### src/rtl/instr_fetch_unit.sv
// rtl/instr_fetch_unit.sv - instruction fetch stage with req/ack memory port, stall and branch redirect; FETCH_PERF_EN adds perf counters
module instr_fetch_unit #(
  parameter int PC_W     = 8,
  parameter int INSTR_W  = 16,
  parameter int RESET_PC = 0
) (
  input  logic               clk,
  input  logic               rst,
  output logic               imem_req,
  output logic [PC_W-1:0]    imem_addr,
  input  logic               imem_ack,
  input  logic [INSTR_W-1:0] imem_rdata,
  input  logic               stall,
  input  logic               branch_taken,
  input  logic [PC_W-1:0]    branch_target,
  output logic               instr_valid,
  output logic [INSTR_W-1:0] instr,
  output logic [2:0]         opcode,
  output logic [PC_W-1:0]    pc_out
`ifdef FETCH_PERF_EN
  ,
  output logic [15:0]        perf_fetched,
  output logic [15:0]        perf_stall
`endif
);

  typedef enum logic [1:0] {IDLE, FETCH, HOLD, FLUSH} state_t;

  state_t          state;
  logic [PC_W-1:0] fetch_pc;
  logic [PC_W-1:0] redirect_pc;

  assign imem_addr = fetch_pc;
  assign opcode    = instr[INSTR_W-1 -: 3];

  // Fetch FSM; imem_req/instr_valid are registered alongside the next state
  always_ff @(posedge clk) begin
    if (rst) begin
      state       <= IDLE;
      fetch_pc    <= PC_W'(RESET_PC);
      redirect_pc <= '0;
      instr       <= '0;
      pc_out      <= '0;
      imem_req    <= 1'b0;
      instr_valid <= 1'b0;
    end else begin
      case (state)
        IDLE: begin
          if (branch_taken) fetch_pc <= branch_target;
          state       <= FETCH;
          imem_req    <= 1'b1;
          instr_valid <= 1'b0;
        end
        FETCH: begin
          if (branch_taken && imem_ack) begin
            // wrong-path data arrived together with the redirect: drop it and refetch
            fetch_pc <= branch_target;
          end else if (branch_taken) begin
            // request still outstanding; it must complete before redirecting
            redirect_pc <= branch_target;
            state       <= FLUSH;
          end else if (imem_ack) begin
            instr       <= imem_rdata;
            pc_out      <= fetch_pc;
            fetch_pc    <= fetch_pc + PC_W'(1);
            state       <= HOLD;
            imem_req    <= 1'b0;
            instr_valid <= 1'b1;
          end
        end
        HOLD: begin
          if (branch_taken || !stall) begin
            if (branch_taken) fetch_pc <= branch_target;
            state       <= FETCH;
            imem_req    <= 1'b1;
            instr_valid <= 1'b0;
          end
        end
        FLUSH: begin
          if (imem_ack) begin
            fetch_pc <= branch_taken ? branch_target : redirect_pc;
            state    <= FETCH;
          end else if (branch_taken) begin
            redirect_pc <= branch_target;
          end
        end
        default: begin
          state       <= IDLE;
          imem_req    <= 1'b0;
          instr_valid <= 1'b0;
        end
      endcase
    end
  end

`ifdef FETCH_PERF_EN
  // Saturating counters of consumed instructions and stalled hold cycles
  always_ff @(posedge clk) begin
    if (rst) begin
      perf_fetched <= '0;
      perf_stall   <= '0;
    end else if (state == HOLD) begin
      if (!stall && !branch_taken && perf_fetched != 16'hFFFF)
        perf_fetched <= perf_fetched + 16'd1;
      if (stall && perf_stall != 16'hFFFF)
        perf_stall <= perf_stall + 16'd1;
    end
  end
`endif

endmodule

### config.mk
export PLATFORM = asap7
export DESIGN_NAME = instr_fetch_unit
export DESIGN_NICKNAME = d
export VERILOG_FILES = /design/src/rtl/instr_fetch_unit.sv
export SDC_FILE = /design/constraint.sdc
export NUM_CORES = 1
export LEC_CHECK = 0
export BUFFER_PORTS_ARGS = -buffer_cell BUFx4_ASAP7_75t_R
export CORE_MARGIN = 1
export CORE_UTILIZATION = 46
export CORNER = WC
export DETAILED_ROUTE_END_ITERATION = 10
export PLACE_DENSITY = 0.79
export SYNTH_ARGS = -nofsm -noshare
export SYNTH_HDL_FRONTEND = slang
export SYNTH_SLANG_ARGS = --single-unit
export TNS_END_PERCENT = 1
### constraint.sdc
# times in ps, capacitances in fF
create_clock -name clk -period 1020 [get_ports clk]
set_input_delay 153 -clock clk [delete_from_list [all_inputs] [get_ports clk]]
set_output_delay 153 -clock clk [all_outputs]
set_load 1 [all_outputs]
==> flow_metrics.py, run 1 <==
metrics = {
    "route": {
        "num_vias": 2458,
        "drt-pass1-iter-count": 3,
        "drt_iter0_markers": 83,
        "top_layer_used": "M5",
        "drc": 0,
        "avgViaCountPerCell": 6.59,
        "m3WireLength_um": 283,
        "routed_wl_um": 631,
        "wl_per_cell_um": 1.69,
        "wl_m4_um": 74,
        "antenna_left": 0,
        "wl_m2_um": 238,
    },
    "layout": {
        "fill_cells": 375,
        "antenna_cells": 0,
        "syn_to_final_growth_pct": 13.6,
        "utilization_pct": 54.0,
        "final_cells": 373,
        "drive_above_1_share_pct": 39.5,
        "final_common_cell": "BUFx4",
        "mostFrequentLayoutCells": "BUFx4, INVx1, DFFHQNx1, OA211x2, OR3x1",
        "layout.nets": 340,
    },
    "hold_path": {
        "hold_class": "flop to flop",
    },
    "timing": {
        "whs_ps": 90.3,
        "rsz0062_at_grt": "false",
        "setup_viol": 0,
        "fmax_ghz": 1.87,
        "fin_crit_ps": 535,
        "worst_pin_slew_ps": 234,
        "final-hold-violation-count": 0,
        "skew_ps": 7.65,
        "tns_ps": 0,
        "maxSlewViolCount": 0,
        "slew_headroom_pct": 26.8,
        "min_period_over_period_pct": 52.4,
    },
    "clock_network": {
        "cts_resized": 0,
        "cts_setup_buffers": 0,
        "cts_max_path_buffers": 2,
        "insertion_delay_ps": 81,
        "clkSinkCount": 44,
        "clk_pin_slew_ps": 59,
        "cts_hold_buf": 0,
        "root_buffer": "BUFx2",
        "cts_buffers": 5,
        "cts_tree": "done",
        "htree_num_levels": 2,
    },
    "floorplan": {
        "die-area_um2": 113,
        "rows": 31,
        "initial_core_util_pct": 47.5,
        "dieHeight_um": 10.6,
        "die_w_um": 10.6,
        "io_pins": 66,
        "core_area_um2": 71.9,
    },
    "logic_synthesis": {
        "syn_inst": 298,
        "synth_top_cell_by_area": "DFFHQNx1",
        "yosysWarnings": 1,
        "netlist_area_um2": 34.2,
        "synth_top_cell_area_share_pct": 37.6,
        "ys_types": 25,
        "synth.avg_cell_area_um2": 0.115,
        "synth_area_leaders": "DFFHQNx1, BUFx2, OA211x2",
        "seq_area_frac_synth_pct": 37.6,
        "synth_seq_cells": 44,
        "syn_nets": 327,
    },
    "global_route": {
        "grt_remaining_overflow": 0,
        "grt_usage_pct": 6.87,
        "grt_max_degree": 36,
        "grt_pass1_wl_um": 1020,
        "grt_pass1_vias": 2275,
    },
    "job": {
        "drv_cap": 0,
    },
    "placement": {
        "port_buffers": 65,
        "gp_congestion": 0.505,
        "place_hpwl_um": 470,
        "dp_cells": 366,
    },
    "worst_setup_path": {
        "critical_path_class": "flop to flop",
        "r2r-start": "state[0]",
        "crit_fanout": 31,
        "start_kind": "flop",
        "crit_path_end": "pc_out[6]",
        "r2r_cells": 4,
        "rrSetupSlack_ps": 485,
        "critPathRequiredTime_ps": 1079,
        "timing.rr.end": "pc_out[6]",
        "crit_path_end_kind": "flop",
        "critPathLaunch": "state[0]",
        "worst-endpoint-arrival_ps": 594,
    },
    "pwr": {
        "pwr_density_cell_mw_per_mm2": 2170,
        "leakagePower_nw": 524,
        "p_total_w": 0.0000843,
        "peakVddDrop_mv": 0.603,
    },
    "outcome": {
        "status": "complete, no violations",
    },
}
## state kept, by name, summed over array words and instances, names as in the netlist
name / count
instr: 16
imem_addr: 8
pc_out: 8
redirect_pc: 8
state: 2
imem_req: 1
instr_valid: 1
## worst min-delay path by stage
stage                     slack, ps    startpoint  depth (start not counted)           end
after floorplan                  86  imem_addr[6]                          1  imem_addr[6]
after global placement           90  imem_addr[6]                          1  imem_addr[6]
after CTS                        91  imem_addr[6]                          1  imem_addr[6]
final                            90  imem_addr[6]                          1  imem_addr[6]
after detailed placement         91  imem_addr[6]                          1  imem_addr[6]
after global routing             92           rst                          2   instr_valid
## where the power goes
part	internal [W]	switching, W
sequential	0.0000433	0.00000172
clock	0.00000791	0.0000124
combinational	0.0000106	0.00000782
## area by class of cell
class | instances | area (um^2) | share of cell area, %
timing repair buffer | 67 | 6.78 | 17.5
multi-input combinational | 144 | 14.6 | 37.6
tap | 62 | 1.81 | 4.66
inverter | 49 | 2.16 | 5.56
clock buffer | 7 | 0.642 | 1.65
sequential | 44 | 12.8 | 33.1
## cell families (layout without fill, tap and decap cells)
kind of cell           after synthesis  in the layout  synth area share [%]
buffers and inverters              110            123                  19.7
AO/OA/AOI/OAI                       75             75                  24.8
AND/OR/NAND/NOR                     69             69                  17.9
flip-flops                          44             44                  37.6
## critical path, stage by stage (launching register included)
cell and delay [ps]:
DFFHQNx1 146, OR3x1 64, BUFx2 83, NOR2x1 139, OA211x2 77
## stage by stage
stage	worst slack, ps	area, um^2
2_1_floorplan	556	34.2
3_3_place_gp	427	38.2
3_5_place_dp	421	38.2
4_1_cts	486	38.8
5_1_grt	462	38.8
6_report	485	38.8
## routing by layer
metal | global-route usage (%) | vias up
M1 | - | 984
M2 | 15.2 | 1274
M3 | 12.9 | 163
M4 | 2.79 | 37
M5 | 2.79 | 0
M6 | 0 | 0
M7 | 0 | -
## synthesized netlist by cell type
| cell | instances |
|---|---|
| AND2x2 | 2 |
| AND3x1 | 3 |
| AO21x1 | 16 |
| AO221x2 | 1 |
| AO22x1 | 3 |
| AO32x1 | 8 |
| AOI211x1 | 1 |
| AOI21x1 | 2 |
| AOI221x1 | 1 |
| BUFx2 | 56 |
| BUFx3 | 4 |
| BUFx6f | 1 |
| DFFHQNx1 | 44 |
| INVx1 | 48 |
| INVx2 | 1 |
| NAND2x1 | 15 |
| NOR2x1 | 8 |
| OA211x2 | 35 |
| OA21x2 | 5 |
| OAI21x1 | 2 |
| OAI22x1 | 1 |
| OR2x2 | 3 |
| OR2x4 | 2 |
| OR3x1 | 34 |
| OR4x1 | 2 |
Power figures use the tool's default switching activity.
==> run 2: changes to the inputs <==
--- a/config.mk
+++ b/config.mk
@@ -5,12 +5,13 @@
 export SDC_FILE = /design/constraint.sdc
 export NUM_CORES = 1
 export LEC_CHECK = 0
+export ABC_AREA = 1
 export BUFFER_PORTS_ARGS = -buffer_cell BUFx4_ASAP7_75t_R
 export CORE_MARGIN = 1
 export CORE_UTILIZATION = 46
 export CORNER = WC
 export DETAILED_ROUTE_END_ITERATION = 10
-export PLACE_DENSITY = 0.79
+export PLACE_DENSITY = 0.82
 export SYNTH_ARGS = -nofsm -noshare
 export SYNTH_HDL_FRONTEND = slang
 export SYNTH_SLANG_ARGS = --single-unit
==> constraint.sdc (replaced) <==
# times in ps, capacitances in fF
create_clock -name clk -period 440 [get_ports clk]
set_input_delay 66 -clock clk [delete_from_list [all_inputs] [get_ports clk]]
set_output_delay 66 -clock clk [all_outputs]
set_load 1 [all_outputs]
==> run 2 against run 1 <==
Against the previous run:
- power rose to 2.9 times the previous value
- maximum frequency rose by 28%
- register-to-register slack got worse by 460 ps
- clock-buffer cell count stayed put
- sequential share of layout area down 2.7 points
- worst setup slack got worse by 460 ps
- largest cell class unchanged
- sequential power grew 140%
- die area shrank 0.79%
- wire length shrank 3.2%
- first-iteration DRC count decreased by 59%
- clock power grew to 3.9 times the previous value
- global-route usage is 0.054 points higher
==> flow_metrics.py, run 2 <==
metrics = {
    "hold_path": {
        "hold_class": "input pin to flop",
        "whs_endpoint": "instr[14]",
        "hold_start": "imem_rdata[14]",
        "hold_path_depth": 2,
    },
    "clock_network": {
        "clkSinkCount": 44,
        "clk_pin_slew_ps": 71,
        "root_buffer": "BUFx2",
        "cts_hold_buf": 0,
        "cts_setup_buffers": 0,
        "insertion_delay_ps": 86,
        "cts_buffers": 5,
        "htree_num_levels": 2,
        "cts_max_path_buffers": 2,
        "cts_resized": 0,
        "cts_tree": "done",
    },
    "layout": {
        "final_common_cell": "BUFx4",
        "antenna_cells": 0,
        "multi_input_area_um2": 16.9,
        "final_cells": 399,
        "largest_reg_flops": 16,
        "regArea_um2": 12.8,
        "regMostFlops": "instr",
        "fill_cells": 387,
        "drive_above_1_share_pct": 39.2,
        "layout.nets": 365,
        "fin_area_um2": 42.2,
        "syn_to_final_growth_pct": 24.7,
        "mostFrequentLayoutCells": "BUFx4, INVx1, DFFHQNx1, OA21x2, AO21x1",
    },
    "logic_synthesis": {
        "netlist_area_um2": 33.8,
        "syn_nets": 308,
        "ys.flop_type": "DFFHQNx1",
        "syn_inst": 279,
        "synth.most_common_cell": "INVx1",
        "synth.avg_cell_area_um2": 0.121,
        "synth_area_leaders": "DFFHQNx1, OA21x2, AOI21x1",
        "ys_types": 26,
        "yosysWarnings": 1,
        "synth_top_cell_by_area": "DFFHQNx1",
        "synth_seq_cells": 44,
        "async_flop_share_pct": 0,
        "seq_area_frac_synth_pct": 37.9,
        "synthTopCellsByCount": "INVx1, DFFHQNx1, OA21x2, AO21x1, NAND2x1",
        "synth_top_cell_area_share_pct": 37.9,
    },
    "worst_setup_path": {
        "timing.rr.end": "instr[9]",
        "cpMaxStageDelayCell": "DFFHQNx1",
        "critical_path_class": "flop to flop",
        "cp_slowest_stage_delay_ps": 142,
        "critPathRequiredTime_ps": 506,
        "worst-endpoint-arrival_ps": 484,
        "start_kind": "flop",
        "critPathLaunch": "state[0]",
        "r2r_cells": 4,
        "crit_fanout": 27,
        "crit_chain": "NOR2x2, AND3x4, INVx3, OA21x2",
        "r2r-start": "state[0]",
        "rrSetupSlack_ps": 22,
        "crit_path_end_kind": "flop",
    },
    "route": {
        "drt_iter0_markers": 34,
        "antenna_left": 0,
        "wl_m4_um": 52,
        "m3WireLength_um": 293,
        "wl_m2_um": 227,
        "avgViaCountPerCell": 6.07,
        "wl_per_cell_um": 1.53,
        "drc": 0,
        "num_vias": 2421,
        "routed_wl_um": 611,
        "drt-pass1-iter-count": 2,
    },
    "timing": {
        "min_period_over_period_pct": 94.9,
        "setup_viol": 0,
        "final-hold-violation-count": 0,
        "rsz0062_at_grt": "false",
        "whs_ps": 14.2,
        "tns_ps": 0,
        "worst_pin_slew_ps": 183,
        "layout_setup_ws_ps": 22.2,
        "fin_crit_ps": 418,
        "skew_ps": 9.25,
        "maxSlewViolCount": 0,
        "fmax_ghz": 2.39,
        "slew_headroom_pct": 42.7,
    },
    "placement": {
        "gp_congestion": 0.525,
        "placed_area_um2": 40.9,
        "dp_slack_ps": 33.5,
        "dp_cells": 391,
        "place_hpwl_um": 477,
        "port_buffers": 65,
    },
    "global_route": {
        "grt_max_degree": 28,
        "grtUsagem2_pct": 14.9,
        "grt_pass1_wl_um": 1010,
        "grt_pass1_vias": 2357,
        "use_m4_pct": 2.26,
        "top_usage_layer": "M2",
        "grt_remaining_overflow": 0,
        "gr-usage-m3_pct": 13.4,
        "grt_usage_pct": 6.93,
    },
    "outcome": {
        "status": "complete, no violations",
    },
    "pwr": {
        "pwr_density_cell_mw_per_mm2": 5790,
        "leakagePower_nw": 573,
        "peakVddDrop_mv": 2.03,
    },
    "floorplan": {
        "die-area_um2": 112,
        "io_pins": 66,
        "dieHeight_um": 10.6,
        "rows": 31,
        "die_w_um": 10.6,
        "core_area_um2": 71.4,
        "initial_core_util_pct": 47.4,
    },
    "job": {
        "drv_cap": 0,
    },
}
-- run 2: cell types whose count changed after synthesis, moves of 5 or more --
cell	before	now
AO21x1	16	33
AO32x1	8	0
AOI21x1	2	27
BUFx2	56	8
BUFx3	4	9
NAND2x1	15	28
OA211x2	35	5
OA21x2	5	34
OAI21x1	2	9
OR3x1	34	1
-- run 2: worst max-delay path, delay by kind of cell (launching register included) --
family,cells,cell delay (ps)
simple gates,2,127
flops,1,142
compound gates,1,54
buf+inv,1,67
-- run 2: final cells by class --
| cell class | instances | share of cell area [%] |
|---|---|---|
| inverter | 48 | 5.11 |
| timing repair buffer | 71 | 16.9 |
| clock buffer | 7 | 2.94 |
| sequential | 44 | 30.4 |
| clock inverter | 1 | 0.242 |
| multi-input combinational | 166 | 40.1 |
| tap | 62 | 4.28 |
-- run 2: power breakdown --
group | switching [W] | internal [W]
Sequential | 0.00000565 | 0.000102
Combinational | 0.0000263 | 0.0000295
Clock | 0.0000337 | 0.0000462
-- run 2: through the flow --
| stage | power (W) | util (%) |
|---|---|---|
| 3_3_place_gp | 0.000168 | 57.2 |
| 6_report | 0.000244 | 59.1 |
| 4_1_cts | 0.000245 | 59.1 |
| 5_1_grt | 0.000251 | 59.1 |
| 3_5_place_dp | 0.000168 | 57.2 |
| 2_1_floorplan | 0.000153 | - |
-- run 2: worst max path at each step --
stage	slack, ps	to	depth (start not counted)
floorplan	94	redirect_pc[7]	6
global placement	41	state[0]	4
detailed placement	34	state[0]	4
CTS	23	instr[1]	4
global route	9	instr[9]	4
finish	22	instr[9]	4
-- run 2: logic make-up after synthesis --
group | synth area share (%)
compound gates | 34.2
buf+inv | 12.1
flops | 37.9
simple gates | 15.8
-- run 2: layer usage --
metal,vias to the layer above,part of all wire (%)
M5,0,6.2
M6,0,0
M1,1008,-
M2,1238,37
M4,47,8.5
M3,128,48
M7,-,0
==> run 3: changes to the inputs <==
--- a/config.mk
+++ b/config.mk
@@ -7,10 +7,12 @@
 export LEC_CHECK = 0
 export ABC_AREA = 1
 export BUFFER_PORTS_ARGS = -buffer_cell BUFx4_ASAP7_75t_R
+export CORE_ASPECT_RATIO = 1.4
 export CORE_MARGIN = 1
 export CORE_UTILIZATION = 46
 export CORNER = WC
 export DETAILED_ROUTE_END_ITERATION = 10
+export GPL_TIMING_DRIVEN = 0
 export PLACE_DENSITY = 0.82
 export SYNTH_ARGS = -nofsm -noshare
 export SYNTH_HDL_FRONTEND = slang
==> run 3 against run 2 <==
Against the previous run:
- via count is essentially flat
- worst setup slack gained 34 ps
- global-route usage rose by 0.36 points
- clock power decreased by 16%
- largest cell class unchanged
- highest routed layer unchanged
==> flow_metrics.py, run 3 (same netlist as run 2, synthesis figures left out) <==
metrics = {
    "worst_setup_path": {
        "crit_chain": "INVx2, NOR2x2, AOI21x1, BUFx6f, OA211x2, BUFx3",
        "worst-endpoint-arrival_ps": 448,
        "r2r-start": "state[1]",
        "critPathLaunch": "state[1]",
        "rrSetupSlack_ps": 56,
        "cp_slowest_stage_delay_ps": 120,
        "crit_fanout": 10,
        "critPathRequiredTime_ps": 505,
        "crit_path_end_kind": "flop",
        "start_kind": "flop",
        "critical_path_class": "flop to flop",
        "cpMaxStageDelayCell": "DFFHQNx1",
    },
    "timing": {
        "fin_crit_ps": 384,
        "skew_ps": 11.1,
        "tns_ps": 0,
        "worst_pin_slew_ps": 108,
        "whs_ps": 13.5,
        "min_period_over_period_pct": 87.2,
        "fmax_ghz": 2.61,
        "maxSlewViolCount": 0,
        "layout_setup_ws_ps": 56.5,
        "setup_viol": 0,
        "rsz0062_at_grt": "false",
        "slew_headroom_pct": 66.4,
        "final-hold-violation-count": 0,
    },
    "floorplan": {
        "initial_core_util_pct": 47.1,
        "core_area_um2": 71.7,
        "die_w_um": 9.25,
        "rows": 37,
        "die-area_um2": 112,
        "dieHeight_um": 12.1,
        "io_pins": 66,
    },
    "pwr": {
        "pwr_density_cell_mw_per_mm2": 5380,
        "peakVddDrop_mv": 2.57,
        "leakagePower_nw": 600,
    },
    "clock_network": {
        "htree_num_levels": 2,
        "insertion_delay_ps": 87,
        "cts_tree": "done",
        "cts_buffers": 5,
        "clk_pin_slew_ps": 68,
        "cts_resized": 0,
        "root_buffer": "BUFx2",
        "cts_max_path_buffers": 2,
        "clkSinkCount": 44,
        "cts_hold_buf": 0,
        "cts_setup_buffers": 0,
    },
    "global_route": {
        "grt_usage_pct": 7.28,
        "grt_remaining_overflow": 0,
        "grt_pass1_wl_um": 1060,
        "grt_max_degree": 15,
        "grt_pass1_vias": 2407,
    },
    "placement": {
        "gp_congestion": 0.523,
        "port_buffers": 65,
        "dp_cells": 418,
        "place_hpwl_um": 519,
        "dp_slack_ps": 70.6,
    },
    "route": {
        "drt_iter0_markers": 20,
        "wl_m2_um": 215,
        "routed_wl_um": 633,
        "drc": 0,
        "drt-pass1-iter-count": 2,
        "wl_m4_um": 56,
        "antenna_left": 0,
        "num_vias": 2420,
        "wl_per_cell_um": 1.49,
        "m3WireLength_um": 324,
        "avgViaCountPerCell": 5.68,
    },
    "layout": {
        "mostFrequentLayoutCells": "BUFx4, INVx1, DFFHQNx1, OA21x2, AO21x1",
        "layout.nets": 380,
        "syn_to_final_growth_pct": 29.2,
        "final_cells": 426,
        "multi_input_area_um2": 16.9,
        "regArea_um2": 12.8,
        "utilization_pct": 60.9,
        "largest_reg_flops": 16,
        "regMostFlops": "instr",
        "antenna_cells": 0,
        "fill_cells": 403,
        "drive_above_1_share_pct": 41.8,
        "final_common_cell": "BUFx4",
    },
    "hold_path": {
        "hold_class": "input pin to flop",
        "hold_start": "branch_target[1]",
    },
    "outcome": {
        "status": "complete, no violations",
    },
    "job": {
        "drv_cap": 0,
    },
}
-- run 3: cell types whose count changed in the layout (fill, tap and decap cells not counted), sizes merged --
cell	change
BUF	+15
-- run 3: area by class of cell --
cell class	instances	share of cell area [%]
Sequential cell	44	29.4
Clock inverter	1	0.167
Clock buffer	7	2.30
Inverter	48	4.94
Timing Repair Buffer	65	15.2
Multi-Input combinational cell	166	38.7
Tap cell	74	4.94
Buffer	21	4.40
-- run 3: report_power, final --
group,switching (W),internal [W],total (W)
clock,0.0000321,0.0000353,0.0000674
combinational,0.0000274,0.0000324,0.0000603
sequential,0.00000521,0.000102,0.000108
-- run 3: layer usage --
metal | GRT usage, % | up-vias | share of wire (%)
M1 | - | 1038 | -
M2 | 13.2 | 1219 | 34
M3 | 15.3 | 123 | 51
M4 | 3.78 | 40 | 8.8
M5 | 3.26 | 0 | 5.7
M6 | 0 | 0 | 0
M7 | 0 | - | 0
-- run 3: through the flow --
step	instance area (um^2)	total power [W]
after CTS	43.7	0.000236
after global placement	42.6	0.000171
final	43.7	0.000235
after global routing	43.7	0.000242
after floorplan	33.8	0.000153
after detailed placement	42.6	0.000172
-- run 3: final timing paths --
check                                 endpoint  cells past startpoint
worst max register to register  redirect_pc[6]                      6
worst min-delay path              imem_addr[1]                      3
worst max-delay path            redirect_pc[6]                      6
worst min register to register       pc_out[1]                      1
-- run 3: worst max-delay path, delay by kind of cell (launching register included) --
family	cells	cell delay, ps
flops	1	120
compound gates	2	101
buf+inv	3	107
simple gates	1	32
